`config.mk`:
```
export PLATFORM = ihp-sg13g2
export DESIGN_NAME = btn_toggle_debouncer
export DESIGN_NICKNAME = d
export VERILOG_FILES = /design/src/rtl/btn_toggle_debouncer.sv
export SDC_FILE = /design/constraint.sdc
export NUM_CORES = 1
export LEC_CHECK = 0
export BUFFER_PORTS_ARGS = -buffer_cell sg13g2_buf_4
export CAP_MARGIN = 40
export CORE_MARGIN = 30
export CORE_UTILIZATION = 40
export CTS_BUF_LIST = sg13g2_buf_16
export CTS_CLUSTER_SIZE = 6
export DETAILED_ROUTE_END_ITERATION = 8
export MAX_ROUTING_LAYER = Metal4
export SLEW_MARGIN = 20
export SYNTH_ARGS = -nofsm -noshare
export SYNTH_HDL_FRONTEND = slang
export SYNTH_SLANG_ARGS = --single-unit
```
`constraint.sdc`:
```
create_clock -name CLOCK_50 -period 2.1 [get_ports CLOCK_50]
set_clock_uncertainty 0.2 [all_clocks]
set_input_delay 0.21 -clock CLOCK_50 [delete_from_list [all_inputs] [get_ports CLOCK_50]]
set_output_delay 0.21 -clock CLOCK_50 [all_outputs]
set_load 0.05 [all_outputs]
```
`src/rtl/btn_toggle_debouncer.sv`:
```
// Pushbutton conditioner: two-flop synchronizer, stability-counter debounce FSM,
// one-cycle press/release strobes, a debounced level and a press-toggled state.
module btn_toggle_debouncer #(
    parameter int unsigned DEBOUNCE_CYCLES = 500000,
    parameter int unsigned CNT_W           = 20,
    parameter logic        PRESSED_LEVEL   = 1'b0
) (
    input  logic CLOCK_50,
    input  logic reset_n,
    input  logic toggleBtn,
    output logic btn_level,
    output logic press_pulse,
    output logic release_pulse,
    output logic toggle_state
);

    localparam logic [1:0] ST_IDLE       = 2'd0;
    localparam logic [1:0] ST_PRESS_WAIT = 2'd1;
    localparam logic [1:0] ST_PRESSED    = 2'd2;
    localparam logic [1:0] ST_REL_WAIT   = 2'd3;

    localparam logic [CNT_W-1:0] CNT_ZERO = {CNT_W{1'b0}};
    localparam logic [CNT_W-1:0] CNT_ONE  = {{(CNT_W-1){1'b0}}, 1'b1};
    localparam logic [CNT_W-1:0] CNT_LAST = CNT_W'(DEBOUNCE_CYCLES - 1);

    logic             s1_q;
    logic             s2_q;
    logic             p_s;
    logic [1:0]       state_q, state_d;
    logic [CNT_W-1:0] cnt_q, cnt_d;
    logic             level_q, level_d;
    logic             press_q, press_d;
    logic             release_q, release_d;
    logic             toggle_q, toggle_d;

    // Synchronizer preloads to the released level so a held button at reset is not an instant event
    always_ff @(posedge CLOCK_50 or negedge reset_n) begin
        if (!reset_n) begin
            s1_q <= ~PRESSED_LEVEL;
            s2_q <= ~PRESSED_LEVEL;
        end else begin
            s1_q <= toggleBtn;
            s2_q <= s1_q;
        end
    end

    assign p_s = (s2_q == PRESSED_LEVEL);

    // Debounce FSM: a WAIT state commits only after DEBOUNCE_CYCLES agreeing samples
    always_comb begin
        state_d   = state_q;
        cnt_d     = cnt_q;
        level_d   = level_q;
        press_d   = 1'b0;
        release_d = 1'b0;
        toggle_d  = toggle_q;
        case (state_q)
            ST_IDLE: begin
                if (p_s) begin
                    state_d = ST_PRESS_WAIT;
                    cnt_d   = CNT_ONE;
                end else begin
                    cnt_d   = CNT_ZERO;
                end
            end
            ST_PRESS_WAIT: begin
                if (!p_s) begin
                    state_d = ST_IDLE;
                    cnt_d   = CNT_ZERO;
                end else if (cnt_q == CNT_LAST) begin
                    state_d  = ST_PRESSED;
                    cnt_d    = CNT_ZERO;
                    press_d  = 1'b1;
                    toggle_d = ~toggle_q;
                    level_d  = 1'b1;
                end else begin
                    cnt_d = cnt_q + CNT_ONE;
                end
            end
            ST_PRESSED: begin
                if (!p_s) begin
                    state_d = ST_REL_WAIT;
                    cnt_d   = CNT_ONE;
                end else begin
                    cnt_d   = CNT_ZERO;
                end
            end
            ST_REL_WAIT: begin
                if (p_s) begin
                    state_d = ST_PRESSED;
                    cnt_d   = CNT_ZERO;
                end else if (cnt_q == CNT_LAST) begin
                    state_d   = ST_IDLE;
                    cnt_d     = CNT_ZERO;
                    release_d = 1'b1;
                    level_d   = 1'b0;
                end else begin
                    cnt_d = cnt_q + CNT_ONE;
                end
            end
            default: begin
                state_d = ST_IDLE;
                cnt_d   = CNT_ZERO;
                level_d = 1'b0;
            end
        endcase
    end

    // FSM state, counter and registered outputs
    always_ff @(posedge CLOCK_50 or negedge reset_n) begin
        if (!reset_n) begin
            state_q   <= ST_IDLE;
            cnt_q     <= CNT_ZERO;
            level_q   <= 1'b0;
            press_q   <= 1'b0;
            release_q <= 1'b0;
            toggle_q  <= 1'b0;
        end else begin
            state_q   <= state_d;
            cnt_q     <= cnt_d;
            level_q   <= level_d;
            press_q   <= press_d;
            release_q <= release_d;
            toggle_q  <= toggle_d;
        end
    end

    assign btn_level     = level_q;
    assign press_pulse   = press_q;
    assign release_pulse = release_q;
    assign toggle_state  = toggle_q;

endmodule

```
`ihp-sg13g2_excerpts/config.mk`:
```
# From ihp-sg13g2/config.mk (excerpt)
# A value set with ?= is a default, which the design's own settings replace.
export DONT_USE_CELLS += \
sg13g2_lgcp_1 \
sg13g2_sighold \
sg13g2_slgcp_1 \
sg13g2_dfrbp_2
export CORE_MARGIN ?= 17.5
export PLACE_DENSITY ?= 0.65
export MIN_ROUTING_LAYER    ?= Metal2
export MAX_ROUTING_LAYER    ?= Metal5
```
`ihp-sg13g2_excerpts/tech.lef`:
```
# From ihp-sg13g2/lef/sg13g2_tech.lef (excerpt)
LAYER Metal2
  TYPE ROUTING ;
  DIRECTION VERTICAL ;
  PITCH 0.48 ;
  WIDTH 0.20 ;
END Metal2
LAYER Metal3
  TYPE ROUTING ;
  DIRECTION HORIZONTAL ;
  PITCH 0.42 ;
  WIDTH 0.20 ;
END Metal3
LAYER Metal4
  TYPE ROUTING ;
  DIRECTION VERTICAL ;
  PITCH 0.48 ;
  WIDTH 0.20 ;
END Metal4
LAYER Metal5
  TYPE ROUTING ;
  DIRECTION HORIZONTAL ;
  PITCH 0.42 ;
  WIDTH 0.20 ;
END Metal5
# From ihp-sg13g2/lef/sg13g2_stdcell.lef (excerpt)
SITE CoreSite
  CLASS CORE ;
  SIZE 0.48 BY 3.78 ;
END CoreSite
```
`ihp-sg13g2_excerpts/setRC.tcl`:
```
# From ihp-sg13g2/setRC.tcl (excerpt)
# Resistance in kohm and capacitance in pF, per um of wire. Final timing uses extracted values instead.
set_layer_rc -layer Metal2 -resistance 2.53519E-03 -capacitance 1.69121E-04
set_layer_rc -layer Metal3 -resistance 1.54329E-03 -capacitance 1.82832E-04
set_layer_rc -layer Metal4 -resistance 6.31424E-04 -capacitance 1.66454E-04
set_layer_rc -layer Metal5 -resistance 6.84051E-04 -capacitance 8.57431E-05
set_wire_rc -signal -resistance 2.07259E-03 -capacitance 1.73072E-04
set_wire_rc -clock -resistance 2.48603E-03 -capacitance 1.44812E-04
```
`ihp-sg13g2_excerpts/cells.lib`:
```
/* Excerpt of the cell library that the flow read, with its values unchanged. Cells: for some kinds
   of gate, the type with the most instances after synthesis of run 1. Some cells of the worst setup
   path after layout of run 1 are included. Delay tables are given for some arcs of that path, cut
   to the rows and columns near its slews and loads. Other cells, attributes and tables are omitted.
   */
/* ihp-sg13g2/lib/sg13g2_stdcell_typ_1p20V_25C.lib */
library (sg13g2_stdcell_typ_1p20V_25C) {
  delay_model : table_lookup;
  capacitive_load_unit (1,pf);
  leakage_power_unit : "1pW";
  time_unit : "1ns";
  voltage_unit : "1V";
  nom_temperature : 25;
  nom_voltage : 1.2;
  operating_conditions (sg13g2_stdcell_typ_1p20V_25C) {
    process : 1;
    temperature : 25;
    voltage : 1.2;
  }
  lu_table_template (TIMING_DELAY_7x7ds1) {
    variable_1 : input_net_transition;
    variable_2 : total_output_net_capacitance;
  }
  cell (sg13g2_a21oi_1) {
    area : 9.072;
    cell_leakage_power : 114.477;
    pin (Y) {
      direction : "output";
      function : "!((A1*A2)+B1)";
    }
    pin (A1) {
      direction : "input";
      capacitance : 0.00301392;
    }
    pin (A2) {
      direction : "input";
      capacitance : 0.00304949;
    }
    pin (B1) {
      direction : "input";
      capacitance : 0.00287829;
    }
  }
  cell (sg13g2_and4_2) {
    area : 16.3296;
    pin (X) {
      direction : "output";
      function : "(A*B*C*D)";
      timing () {
        related_pin : "A";
        timing_sense : positive_unate;
        timing_type : combinational;
        cell_rise (TIMING_DELAY_7x7ds1) {
          index_1 ("0.0966, 0.174, 0.3294");
          index_2 ("0.001, 0.0468, 0.078");
          values ( \
            "0.174226, 0.273951, 0.321487", \
            "0.202519, 0.303009, 0.350588", \
            "0.246947, 0.350296, 0.398105" \
          );
        }
      }
    }
    pin (A) {
      direction : "input";
      capacitance : 0.00237367;
    }
    pin (B) {
      direction : "input";
      capacitance : 0.00249258;
    }
    pin (C) {
      direction : "input";
      capacitance : 0.00249039;
    }
    pin (D) {
      direction : "input";
      capacitance : 0.0024971;
    }
  }
  cell (sg13g2_dfrbpq_1) {
    area : 48.9888;
    cell_leakage_power : 510.516;
    pin (Q) {
      direction : "output";
      function : "IQ";
      timing () {
        related_pin : "CLK";
        timing_sense : non_unate;
        timing_type : rising_edge;
        cell_rise (TIMING_DELAY_7x7ds1) {
          index_1 ("0.0186, 0.0966");
          index_2 ("0.001, 0.0234, 0.039");
          values ( \
            "0.156312, 0.221556, 0.264872", \
            "0.193883, 0.259702, 0.303134" \
          );
        }
      }
    }
    pin (CLK) {
      direction : "input";
      capacitance : 0.00276968;
    }
    pin (D) {
      direction : "input";
      capacitance : 0.00141962;
    }
    pin (RESET_B) {
      direction : "input";
      capacitance : 0.00508666;
    }
    ff (IQ,IQN) {
      clear : "RESET_B'";
      clocked_on : "CLK";
      next_state : "D";
    }
  }
  cell (sg13g2_nand4_1) {
    area : 10.8864;
    cell_leakage_power : 91.5718;
    pin (Y) {
      direction : "output";
      function : "!(A*B*C*D)";
    }
    pin (A) {
      direction : "input";
      capacitance : 0.00287103;
    }
    pin (B) {
      direction : "input";
      capacitance : 0.00301034;
    }
    pin (C) {
      direction : "input";
      capacitance : 0.00302907;
    }
    pin (D) {
      direction : "input";
      capacitance : 0.00299934;
    }
  }
  cell (sg13g2_nor2_1) {
    area : 7.2576;
    cell_leakage_power : 82.9235;
    pin (Y) {
      direction : "output";
      function : "!(A+B)";
      timing () {
        related_pin : "A";
        timing_sense : negative_unate;
        timing_type : combinational;
        cell_fall (TIMING_DELAY_7x7ds1) {
          index_1 ("0.3294, 0.6408");
          index_2 ("0.001, 0.0234, 0.039");
          values ( \
            "0.0866908, 0.21205, 0.267323", \
            "0.113926, 0.290583, 0.365769" \
          );
        }
      }
    }
    pin (A) {
      direction : "input";
      capacitance : 0.00304068;
    }
    pin (B) {
      direction : "input";
      capacitance : 0.00291906;
    }
  }
  cell (sg13g2_o21ai_1) {
    area : 9.072;
    pin (Y) {
      direction : "output";
      function : "!((A1+A2)*B1)";
      timing () {
        related_pin : "A2";
        timing_sense : negative_unate;
        timing_type : combinational;
        cell_rise (TIMING_DELAY_7x7ds1) {
          index_1 ("0.174, 0.3294");
          index_2 ("0.0234, 0.039, 0.0648");
          values ( \
            "0.286795, 0.394957, 0.572486", \
            "0.351492, 0.466028, 0.646014" \
          );
        }
      }
    }
    pin (A1) {
      direction : "input";
      capacitance : 0.00337155;
    }
    pin (A2) {
      direction : "input";
      capacitance : 0.0033406;
    }
    pin (B1) {
      direction : "input";
      capacitance : 0.00320963;
    }
  }
  cell (sg13g2_xnor2_1) {
    area : 14.5152;
    cell_leakage_power : 194.767;
    pin (Y) {
      direction : "output";
      function : "!(A^B)";
    }
    pin (A) {
      direction : "input";
      capacitance : 0.00562179;
    }
    pin (B) {
      direction : "input";
      capacitance : 0.00508831;
    }
  }
}
```
# Word-level counts from Yosys, hierarchy flattened
# Index checks and enable logic that the tools add are counted.
dict set report totals {
  regBits 28
  inputBits 3
  out_inout_bits 4
  elab_cells 51
}
dict set report op_classes {
  addsub 1
  eq_ne 12
  n_mux 23
  n_bitwise 2
  n_reduce_logical 5
}
# op count
set op_table {}
lappend op_table {{20-bit case mux with 4 select lines} 1}
lappend op_table {{20-bit 2-to-1 mux} 3}
lappend op_table {{20-bit by 1-bit adder with 20-bit output, second input constant} 1}
lappend op_table {{20-bit by 19-bit equality test with 1-bit output, second input constant} 1}
lappend op_table {{2-bit 2-to-1 mux} 6}
lappend op_table {{2-bit != test, second input constant} 6}
lappend op_table {{1-bit 2-to-1 mux} 11}
lappend op_table {{2-bit case mux with 4 select lines} 1}
lappend op_table {{3-bit != test, second input constant} 2}
lappend op_table {{5-bit AND reduction} 1}
lappend op_table {{2-bit equality test, second input constant} 2}
lappend op_table {{4-bit AND reduction} 1}
lappend op_table {{3-bit AND reduction} 1}
lappend op_table {{2-bit by 1-bit equality test with 1-bit output, second input constant} 1}
lappend op_table {{2-bit zero test} 1}
lappend op_table {{1-bit NOT} 2}
lappend op_table {{1-bit case mux with 2 select lines} 1}
lappend op_table {{2-bit nonzero test} 1}

# Logic depth before layout (Yosys ltp)
# Gate-level depths: netlist of run 1.
dict set report depth {
  word_depth 4
  depth_mapped 6
  ltp_nobuf 4
}

# Worst setup path before layout of run 1
# OpenSTA, ideal clock, no wires.
dict set report synth_timing {
  kind {reg-to-reg}
  startpoint {reg cnt_q[0]}
  endpoint {reg cnt_q[13]}
  setup_ps 130
  arrival_ps 999
  t_required_ps 1770
  path_slack_ps 771
  stages_incl_launch_ff 5
  path_buffers 0
  period_less_slack_ps 1329
  cell_sequence {dfrbpq_1 and4_2 nand4_1 o21ai_1 nor2_1}
}
dict set report synth_between {
  elab_chain_len 4
  word_cells_on_any_way 6
  classes_between {add/sub (1); eq/ne (1); mux (4)}
}
# element line_no
set synth_rtl {}
lappend synth_rtl {{start: declaration} 30} ;# logic [CNT_W-1:0] cnt_q, cnt_d;
lappend synth_rtl {{start signal: assignment} 120} ;# cnt_q <= cnt_d;
lappend synth_rtl {{20-bit by 1-bit adder with 20-bit output or 20-bit by 19-bit equality test with 1-bit output (tied branches)} --}
lappend synth_rtl {{20-bit 2-to-1 mux *} {70, 92}}
lappend synth_rtl {{20-bit 2-to-1 mux, on equally long branches} {89, 67}}
lappend synth_rtl {{20-bit case mux with 4 select lines *} 57} ;# case (state_q)
lappend synth_rtl {{net cnt_d[13]} 30}
# Mark *: on every way through the listed nets, which the timed path passes. The rest lies on a longest branch.
# A chain may end at the register's enable or synchronous reset.

# Worst setup path in the final report of run 1
dict set report layout_timing {
  startpoint {reg cnt_q[0]}
  endpoint {reg cnt_q[5]}
}
# Same word-level chain as after synthesis.

# Use of the excerpt's cells after synthesis of run 1
# cell_type count total_area_um2
set synth_cells_by_type {}
lappend synth_cells_by_type {dfrbpq_1 28 1371.7}
lappend synth_cells_by_type {nor2_1 20 145.2}
lappend synth_cells_by_type {xnor2_1 12 174.2}
lappend synth_cells_by_type {nand4_1 7 76.2}
lappend synth_cells_by_type {a21oi_1 5 45.4}
lappend synth_cells_by_type {o21ai_1 4 36.3}
lappend synth_cells_by_type {and4_2 1 16.3}
lappend synth_cells_by_type {{types not in the excerpt (15)} 54 551.6}
lappend synth_cells_by_type {{all cells} 131 2416.8}

# Slew, load and delay along the final worst setup path of run 1
# With extracted wires. A load is pins plus wire; the timer also models wire resistance, so a delay can differ from the table's value at that load.
dict set report layout_launch {
  kind {reg-to-reg}
  launch_clk_at_ns 0.1325
}
# cell_type arc edges wire_delay_in_ns in_slew_ns output_load_pF cell_delay_ns
set layout_path_arcs {}
lappend layout_path_arcs {dfrbpq_1 {CLK -> Q} {rise -> rise} 0.0000 0.0222 0.0257 0.2295}
lappend layout_path_arcs {and4_2 {A -> X} {rise -> rise} 0.0002 0.1100 0.0216 0.2240}
lappend layout_path_arcs {nand4_1 {B -> Y} {rise -> fall} 0.0003 0.0770 0.0251 0.2864}
lappend layout_path_arcs {o21ai_1 {A2 -> Y} {fall -> rise} 0.0002 0.2993 0.0296 0.3839}
lappend layout_path_arcs {nor2_1 {A -> Y} {rise -> fall} 0.0001 0.3399 0.0029 0.0984}
dict set report layout_path_end {
  arrival_ns 1.3555
  t_required_ns 1.9033
  path_slack_ns 0.5478
}

==> results of run 1 <==
-- cell type report --
type,count,area (sq um)
fill,331,3060
sequential,28,1370
multi-input combinational,94,989
clock buffer,5,227
timing repair buffer,15,171
inverter,5,27.2
-- power by group through the flow --
| stage | logic [mW] | registers [mW] | clock network [mW] |
|---|---|---|---|
| detailed placement | 0.0195 | 0.735 | 0 |
| floorplan | 0.00744 | 0.734 | 0 |
| CTS | 0.0218 | 0.729 | 0.499 |
| finish | 0.0212 | 0.730 | 0.490 |
| global placement | 0.0193 | 0.734 | 0 |
| global route | 0.0235 | 0.730 | 0.512 |
-- layer usage --
layer	wire, microns	vias up	GRT usage, %
Metal1	-	503	-
Metal2	1970	411	6.83
Metal3	1380	8	4.00
Metal4	22	0	0
Metal5	0	-	-
-- cells in the final DEF (no fill, tap or decap), drive strengths merged --
master	count
dfrbpq	28
nor2	20
buf	18
xnor2	12
nand2	7
nand4	7
nor4	7
nand3	6
xor2	6
inv	5
a21oi	5
nand2b	5
o21ai	4
nor3	4
or3	3
nor2b	3
dlygate4sd3	2
or4	1
and4	1
and3	1
mux2	1
nand3b	1
-- registers in the layout, summed over array words and instances, names as in the netlist --
name and cells:
s2_q 1, btn_level 1, state_q 2, press_pulse 1
release_pulse 1, cnt_q 20, s1_q 1, toggle_state 1
-- cell families after synthesis --
family                    share of synthesized area [%]
AOI/OAI and AO/OA                                  3.38
and+or+nand+nor                                    26.0
xor gates and xnor gates                           10.8
buffers and inverters                              2.33
muxes                                             0.751
DFF                                                56.8
-- through the flow --
stage	worst slack (ns)	instances	area (sq um)
3_5_place_dp	0.561	140	2530
6_report	0.548	147	2790
3_3_place_gp	0.629	140	2530
4_1_cts	0.548	147	2790
2_1_floorplan	0.771	131	2420
5_1_grt	0.426	147	2790
-- worst min-delay path by stage --
| stage | end | cells past startpoint | slack, ns | from |
|---|---|---|---|---|
| finish | cnt_q[18] | 1 | 0.07 | reset_n |
| global route | cnt_q[18] | 1 | 0.07 | reset_n |
| CTS | cnt_q[18] | 1 | 0.07 | reset_n |
| detailed placement | s2_q | 0 | -0.02 | s1_q |
| global placement | s2_q | 0 | -0.02 | s1_q |
| floorplan | s2_q | 0 | -0.02 | s1_q |
-- timing repair --
item	4_1_cts	5_1_grt
gates resized for setup	0	0
setup buffers	0	0
hold buffers	2	0
hold endpoints to repair	2	0
==> flow_summary_export.csv, run 1 <==
group,metric,value,unit
critical_path,path_depth,4,
critical_path,critPathMaxFanout,7,
routing,vias,922,
critical_path,rrSetupSlack,0.55,ns
synth,ys.flop_type,"dfrbpq_1",
synth,ys_warn_count,1,
routing,drc,0,
synth,syn_inst,131,
floorplanning,n_tap_cell,0,
floorplanning,start_util,41.4,%
routing,via_per_inst,6.27,
sta,hold_viol_final,0,
synth,ys_seq_elements,28,
sta,max_slew_margin,86.4,%
cts,clk_pin_slew,0.02,ns
critical_path,worst_setup_path_start_kind,"flop",
cells_and_area,layout.nets,152,
routing,drtIter0Drc,50,
critical_path,crit_start,"cnt_q[0]",
power,power.switching,159,uW
floorplanning,rows,20,
power,comb_power_share,1.7,%
cells_and_area,n_antenna_cell,0,
sta,setup_violations,0,
floorplanning,core_area,0.00584,sq mm
cells_and_area,synthToLayoutAreaGrowth,15.2,%
floorplanning,dieArea,0.0190,sq mm
grt,grt_max_degree,9,
power,p_int,1.08,mW
critical_path,max_stage_delay,0.38,ns
cts,cts-root-buf,"buf_16",
routing,avgRoutedWirePerCell,23.0,microns
placed_design,io_buffers,6,
flow_run,drv_cap,0,
floorplanning,die_h,138,microns
sta,rsz0062_at_grt,"false",
critical_path,cp.required,1.90,ns
grt,grt-ovfl-total,0,
synth,synthTopCellsByArea,"dfrbpq_1, xnor2_1, nor2_1, xor2_1, nand4_1",
cts,clockBufferDepth,2,
cts,htree_levels,2,
cts,insertion_delay,0.13,ns
sta,tightestPinTransition,0.340,ns
cts,cts_buffers,5,
floorplanning,io_pins,7,
synth,synthTopCellsByCount,"dfrbpq_1, nor2_1, xnor2_1, nand2_1, nand4_1",
sta,setup_tns,0,ns
critical_path,r2r-end,"cnt_q[5]",
critical_path,cp_top_family,"simple AND/OR/NAND/NOR gates",
routing,ant_nets,0,
critical_path,r2r_cells,4,
sta,finalCriticalPeriod,1.55,ns
critical_path,cp-endpoint,"cnt_q[5]",
run_status,status,"finished, final reports clean",
power,ir_worst_vdd,0.00304,V
grt,antenna_found_initial,0,
sta,drv_slew,0,
critical_path,endpoint_kind,"flop",
cts,clock-sinks,28,
critical_path,rr_startpoint,"cnt_q[0]",
power,seqPwrFrac,58.8,%
power,power_density,445,mW/mm^2
power,leakagePower,207,nW
grt,grt_pass1_vias,1002,
synth,synth_top_area_share,56.8,%
synth,ys_seq_area_share,56.8,%
routing,drt-pass1-iter-count,4,
floorplanning,die_w,138,microns
power,clkPwrFrac,39.5,%
synth,syn_avg_cell_area,18.4,sq um
critical_path,critical_path_arrival,1.36,ns
synth,synthesis.nets,134,
grt,grt_usage,3.64,%
cells_and_area,drive_gt1_share,9.52,%
sta,fmax,644,MHz
routing,wl,3.37,mm
cts,tritoncts,"built",
synth,synth_cell_types,22,
cells_and_area,fin_util,47.7,%
synth,yosysMostFrequentCell,"dfrbpq_1",
grt,grt_pass1_wl,5.84,mm
sta,drv_fanout,0,
placed_design,gp_congestion,0.564,
critical_path,crit_slowest_cell,"o21ai_1",
hold_path,hold_path_class,"input pin to async pin",
sta,hold_slack,0.0715,ns
placed_design,hpwlAfterDp,2.54,mm
power,p_total,1.24,mW
critical_path,path_class,"flop to flop",
critical_path,crit_buf_inv,0,
critical_path,worstPathCellList,"and4_2 > nand4_1 > o21ai_1 > nor2_1",
synth,synth_top_area_cell,"dfrbpq_1",
synth,synth.cell_area,0.00242,sq mm
sta,timing.final.crit_share,73.9,%
power,p_sw_share,12.9,%
Note: power is estimated with default switching activity, not from simulation.
==> run 2: changes to the inputs <==
==> constraint.sdc (replaced) <==
create_clock -name CLOCK_50 -period 1.6 [get_ports CLOCK_50]
set_clock_uncertainty 0.2 [all_clocks]
set_input_delay 0.16 -clock CLOCK_50 [delete_from_list [all_inputs] [get_ports CLOCK_50]]
set_output_delay 0.16 -clock CLOCK_50 [all_outputs]
set_load 0.05 [all_outputs]
==> flow_summary_export.csv, run 2 (synthesis gave the netlist of run 1 again) <==
group,metric,value,unit
routing,drt-pass1-iter-count,4,
placed_design,dp_cells,142,
cells_and_area,synthToLayoutAreaGrowth,15.8,%
floorplanning,start_util,41.4,%
sta,setup_tns,0,ns
cells_and_area,largest_reg_flops,20,
critical_path,critPathMaxFanout,6,
cts,clock-sinks,28,
floorplanning,core_area,0.00584,sq mm
critical_path,worst_setup_path_start_kind,"flop",
critical_path,cp.required,1.42,ns
routing,wl,3.38,mm
placed_design,gp_congestion,0.563,
power,power_density,581,mW/mm^2
floorplanning,rows,20,
floorplanning,die_w,138,microns
grt,grt_pass1_wl,5.68,mm
sta,max_slew_margin,88.6,%
floorplanning,dieArea,0.0190,sq mm
cts,clockBufferDepth,2,
power,p_sw_share,12.7,%
routing,drtIter0Drc,47,
power,comb_power_share,1.8,%
grt,grt-ovfl-total,0,
grt,grt_max_degree,9,
sta,finalCriticalPeriod,1.46,ns
grt,antenna_found_initial,0,
hold_path,hold_path_class,"input pin to async pin",
grt,busiest_layer,"Metal2",
sta,drv_slew,0,
routing,via_per_inst,6.38,
flow_run,drv_cap,0,
cts,cts_setup_buffers,0,
sta,drv_fanout,0,
power,ir_worst_vdd,0.00515,V
cts,insertion_delay,0.13,ns
floorplanning,die_h,138,microns
placed_design,io_buffers,6,
cells_and_area,layout_common_cells,"dfrbpq_1, nor2_1, xnor2_1, buf_1",
cells_and_area,n_antenna_cell,0,
placed_design,hpwlAfterDp,2.53,mm
cells_and_area,reg_top3,"cnt_q: 20 flops, state_q: 2 flops",
cells_and_area,fin_cells,149,
floorplanning,n_tap_cell,0,
power,power.switching,207,uW
power,leakagePower,205,nW
routing,avgRoutedWirePerCell,22.7,microns
routing,vias,950,
grt,grt_pass1_vias,970,
power,seqPwrFrac,58.9,%
grt,grt_util_metal3,3.59,%
grt,gr-usage-metal2,7.15,%
cells_and_area,final_common_cell,"dfrbpq_1",
grt,grt_usage,3.58,%
power,p_int,1.42,mW
cts,cts-root-buf,"buf_16",
cells_and_area,drive_gt1_share,9.40,%
sta,hold_viol_final,0,
sta,setup_violations,0,
run_status,status,"finished, final reports clean",
sta,fmax,683,MHz
cells_and_area,layout.nets,154,
critical_path,rrSetupSlack,0.14,ns
routing,ant_nets,0,
sta,timing.final.crit_share,91.5,%
cts,tritoncts,"built",
sta,hold_slack,0.0303,ns
cells_and_area,top_register,"cnt_q",
sta,rsz0062_at_grt,"false",
routing,drc,0,
critical_path,endpoint_kind,"flop",
cts,htree_levels,2,
critical_path,critical_path_arrival,1.28,ns
critical_path,path_class,"flop to flop",
power,clkPwrFrac,39.4,%
sta,tightestPinTransition,0.286,ns
cts,cts_buffers,5,
cells_and_area,fillers,338,
floorplanning,io_pins,7,
cts,clk_pin_slew,0.02,ns
grt,metal4_usage,0,%
run 2: cell type report:
cell class,count,area (sq um),area share [%]
Clock buffer,5,227,8.10
Timing Repair Buffer,17,185,6.61
Multi-Input combinational cell,94,989,35.3
Inverter,5,27.2,0.972
Sequential cell,28,1370,49.0
run 2: power by group through the flow:
stage | Combinational, mW | Sequential [mW] | Clock, mW
after detailed placement | 0.0267 | 0.964 | 0
after global placement | 0.0261 | 0.964 | 0
after global routing | 0.0323 | 0.957 | 0.672
final | 0.0290 | 0.957 | 0.640
after CTS | 0.0297 | 0.957 | 0.651
after floorplan | 0.00976 | 0.964 | 0
run 2: final timing paths:
check | start | endpoint | cells after the start
setup / recovery | cnt_q[0] | state_q[1] | 4
hold / removal | reset_n | cnt_q[8] | 1
setup reg to reg | cnt_q[0] | state_q[1] | 4
hold reg to reg | toggle_state | toggle_state | 1
max in group asynchronous | reset_n | state_q[1] | 2
min in group CLOCK_50 | toggle_state | toggle_state | 1
run 2: metal layers:
metal / up-vias / wire length, microns
Metal4: 0 / 38
Metal3: 10 / 1290
Metal5: - / 0
Metal2: 423 / 2050
Metal1: 517 / -
run 2: repair_timing:
item,in CTS,in global routing
resized for setup,0,0
hold endpoints to repair,2,0
hold buffers,2,0
run 2: through the flow:
stage	total power, mW	utilization (%)	worst slack [ns]	cell area [sq um]
floorplan	0.974	-	0.271	2420
global placement	0.990	43.5	0.190	2540
detailed placement	0.991	43.5	0.136	2540
CTS	1.64	47.9	0.134	2800
global route	1.66	47.9	0.0462	2800
finish	1.63	47.9	0.136	2800
run 2: critical path, cell delays in order, from the launching register on:
cell	delay, ns
dfrbpq_1	0.23
and4_2	0.23
nand4_1	0.28
nor3_1	0.22
mux2_1	0.20
==> run 3: changes to the inputs <==
--- a/config.mk
+++ b/config.mk
@@ -7,8 +7,9 @@
 export LEC_CHECK = 0
 export BUFFER_PORTS_ARGS = -buffer_cell sg13g2_buf_4
 export CAP_MARGIN = 40
+export CORE_ASPECT_RATIO = 0.5
 export CORE_MARGIN = 30
-export CORE_UTILIZATION = 40
+export CORE_UTILIZATION = 24
 export CTS_BUF_LIST = sg13g2_buf_16
 export CTS_CLUSTER_SIZE = 6
 export DETAILED_ROUTE_END_ITERATION = 8
==> flow_summary_export.csv, run 3 (synthesis gave the netlist of run 1 again) <==
group,metric,value,unit
grt,antenna_found_initial,0,
floorplanning,start_util,25.1,%
cts,clock-sinks,28,
sta,drv_slew,0,
power,power_density,583,mW/mm^2
routing,wl,3.48,mm
critical_path,path_class,"flop to flop",
critical_path,r2r_cells,4,
grt,grt_pass1_vias,991,
placed_design,gp_congestion,0.553,
cells_and_area,drive_gt1_share,9.46,%
cts,cts_buffers,5,
placed_design,hpwlAfterDp,2.51,mm
grt,grt-ovfl-total,0,
power,p_total,1.63,mW
sta,setup_violations,0,
sta,finalCriticalPeriod,1.47,ns
sta,drv_fanout,0,
routing,drtIter0Drc,51,
floorplanning,n_tap_cell,0,
cts,insertion_delay,0.13,ns
grt,grt_max_degree,9,
run_status,status,"finished, final reports clean",
cts,clockBufferDepth,2,
critical_path,max_stage_delay,0.29,ns
grt,metal4_usage,0,%
sta,tightestPinTransition,0.326,ns
grt,gr-usage-metal2,4.98,%
grt,grt_usage,2.55,%
sta,hold_viol_final,0,
cells_and_area,layout_common_cells,"dfrbpq_1, nor2_1, xnor2_1, buf_1",
sta,max_slew_margin,87.0,%
routing,vias,933,
placed_design,io_buffers,6,
sta,fmax,681,MHz
power,ir_worst_vdd,0.00278,V
grt,busiest_layer,"Metal2",
cts,clk_pin_slew,0.02,ns
critical_path,worst_setup_path_start_kind,"flop",
grt,grt_pass1_wl,5.86,mm
critical_path,worstPathCellList,"and4_2 > nand4_1 > nor3_1 > mux2_1",
cells_and_area,n_antenna_cell,0,
critical_path,critical_path_arrival,1.29,ns
critical_path,critPathMaxFanout,6,
critical_path,cp.required,1.42,ns
floorplanning,io_pins,7,
hold_path,hold_path_class,"input pin to async pin",
routing,drc,0,
critical_path,r2r-end,"state_q[1]",
flow_run,drv_cap,0,
cts,post_cts_resized,0,
routing,drt-pass1-iter-count,3,
floorplanning,die_h,131,microns
floorplanning,dieArea,0.0264,sq mm
cells_and_area,reg_top3,"cnt_q: 20 flops, state_q: 2 flops",
critical_path,crit_slowest_cell,"nand4_1",
cells_and_area,fillers,636,
critical_path,cp-endpoint,"state_q[1]",
floorplanning,rows,18,
routing,ant_nets,0,
sta,setup_tns,0,ns
cells_and_area,largest_reg_flops,20,
critical_path,rr_startpoint,"cnt_q[0]",
cts,htree_levels,2,
cts,cts-root-buf,"buf_16",
floorplanning,die_w,202,microns
sta,rsz0062_at_grt,"false",
cells_and_area,top_register,"cnt_q",
cells_and_area,layout.nets,153,
critical_path,crit_start,"cnt_q[0]",
critical_path,endpoint_kind,"flop",
grt,grt_util_metal3,2.64,%
routing,via_per_inst,6.30,
cells_and_area,final_common_cell,"dfrbpq_1",
floorplanning,core_area,0.00963,sq mm
critical_path,rrSetupSlack,0.13,ns
power,leakagePower,442,nW
cts,tritoncts,"built",
cells_and_area,synthToLayoutAreaGrowth,15.5,%
sta,timing.final.crit_share,91.8,%
routing,avgRoutedWirePerCell,23.5,microns
run 3: cell count changes in the layout (fill, tap and decap cells not counted), sizes merged:
cell  delta
buf      -1
run 3: power by group:
group / switching [mW] / total (mW) / internal, mW
logic: 0.0171 / 0.0285 / 0.0113
clock network: 0.186 / 0.642 / 0.455
registers: 0.00467 / 0.958 / 0.953
run 3: worst min-delay path by stage:
stage / from / endpoint / slack, ns / depth (start not counted)
finish: reset_n / cnt_q[11] / 0.03 / 1
global route: reset_n / cnt_q[11] / 0.03 / 1
CTS: reset_n / cnt_q[11] / 0.03 / 1
detailed placement: s1_q / s2_q / -0.01 / 0
global placement: s1_q / s2_q / -0.02 / 0
floorplan: s1_q / s2_q / -0.02 / 0
run 3: stage by stage:
stage	util, %	hold slack, ns	std cells	area [sq um]	worst slack (ns)
after CTS	29.0	0.0293	148	2790	0.127
after global placement	26.3	-0.0158	141	2530	0.181
after global routing	29.0	0.0324	148	2790	0.00565
after detailed placement	26.3	-0.0117	141	2530	0.134
final	29.0	0.0330	148	2790	0.131
after floorplan	-	-0.0164	131	2420	0.271
run 3: what timing repair did:
action | 4_1_cts | 5_1_grt
endpoints found under the hold margin | 2 | 0
endpoints found under the setup margin | 0 | 0
hold buffers | 2 | 0
setup buffers | 0 | 0
run 3: area by class of cell:
class	count	area, sq um	share of cell area (%)
Timing Repair Buffer	16	178	6.37
Inverter	5	27.2	0.975
Sequential cell	28	1370	49.1
Clock buffer	5	227	8.12
Multi-Input combinational cell	94	989	35.4
run 3: layer usage:
metal	routed length (microns)	share of wire, %
Metal5	0	0
Metal3	1390	40
Metal4	12	0.34
Metal2	2080	60
run 3: worst max-delay path: cells and delay by family (launching register included):
| kind | cells | cell delay [ns] |
|---|---|---|
| flops | 1 | 0.23 |
| mux | 1 | 0.20 |
| simple gates | 3 | 0.72 |
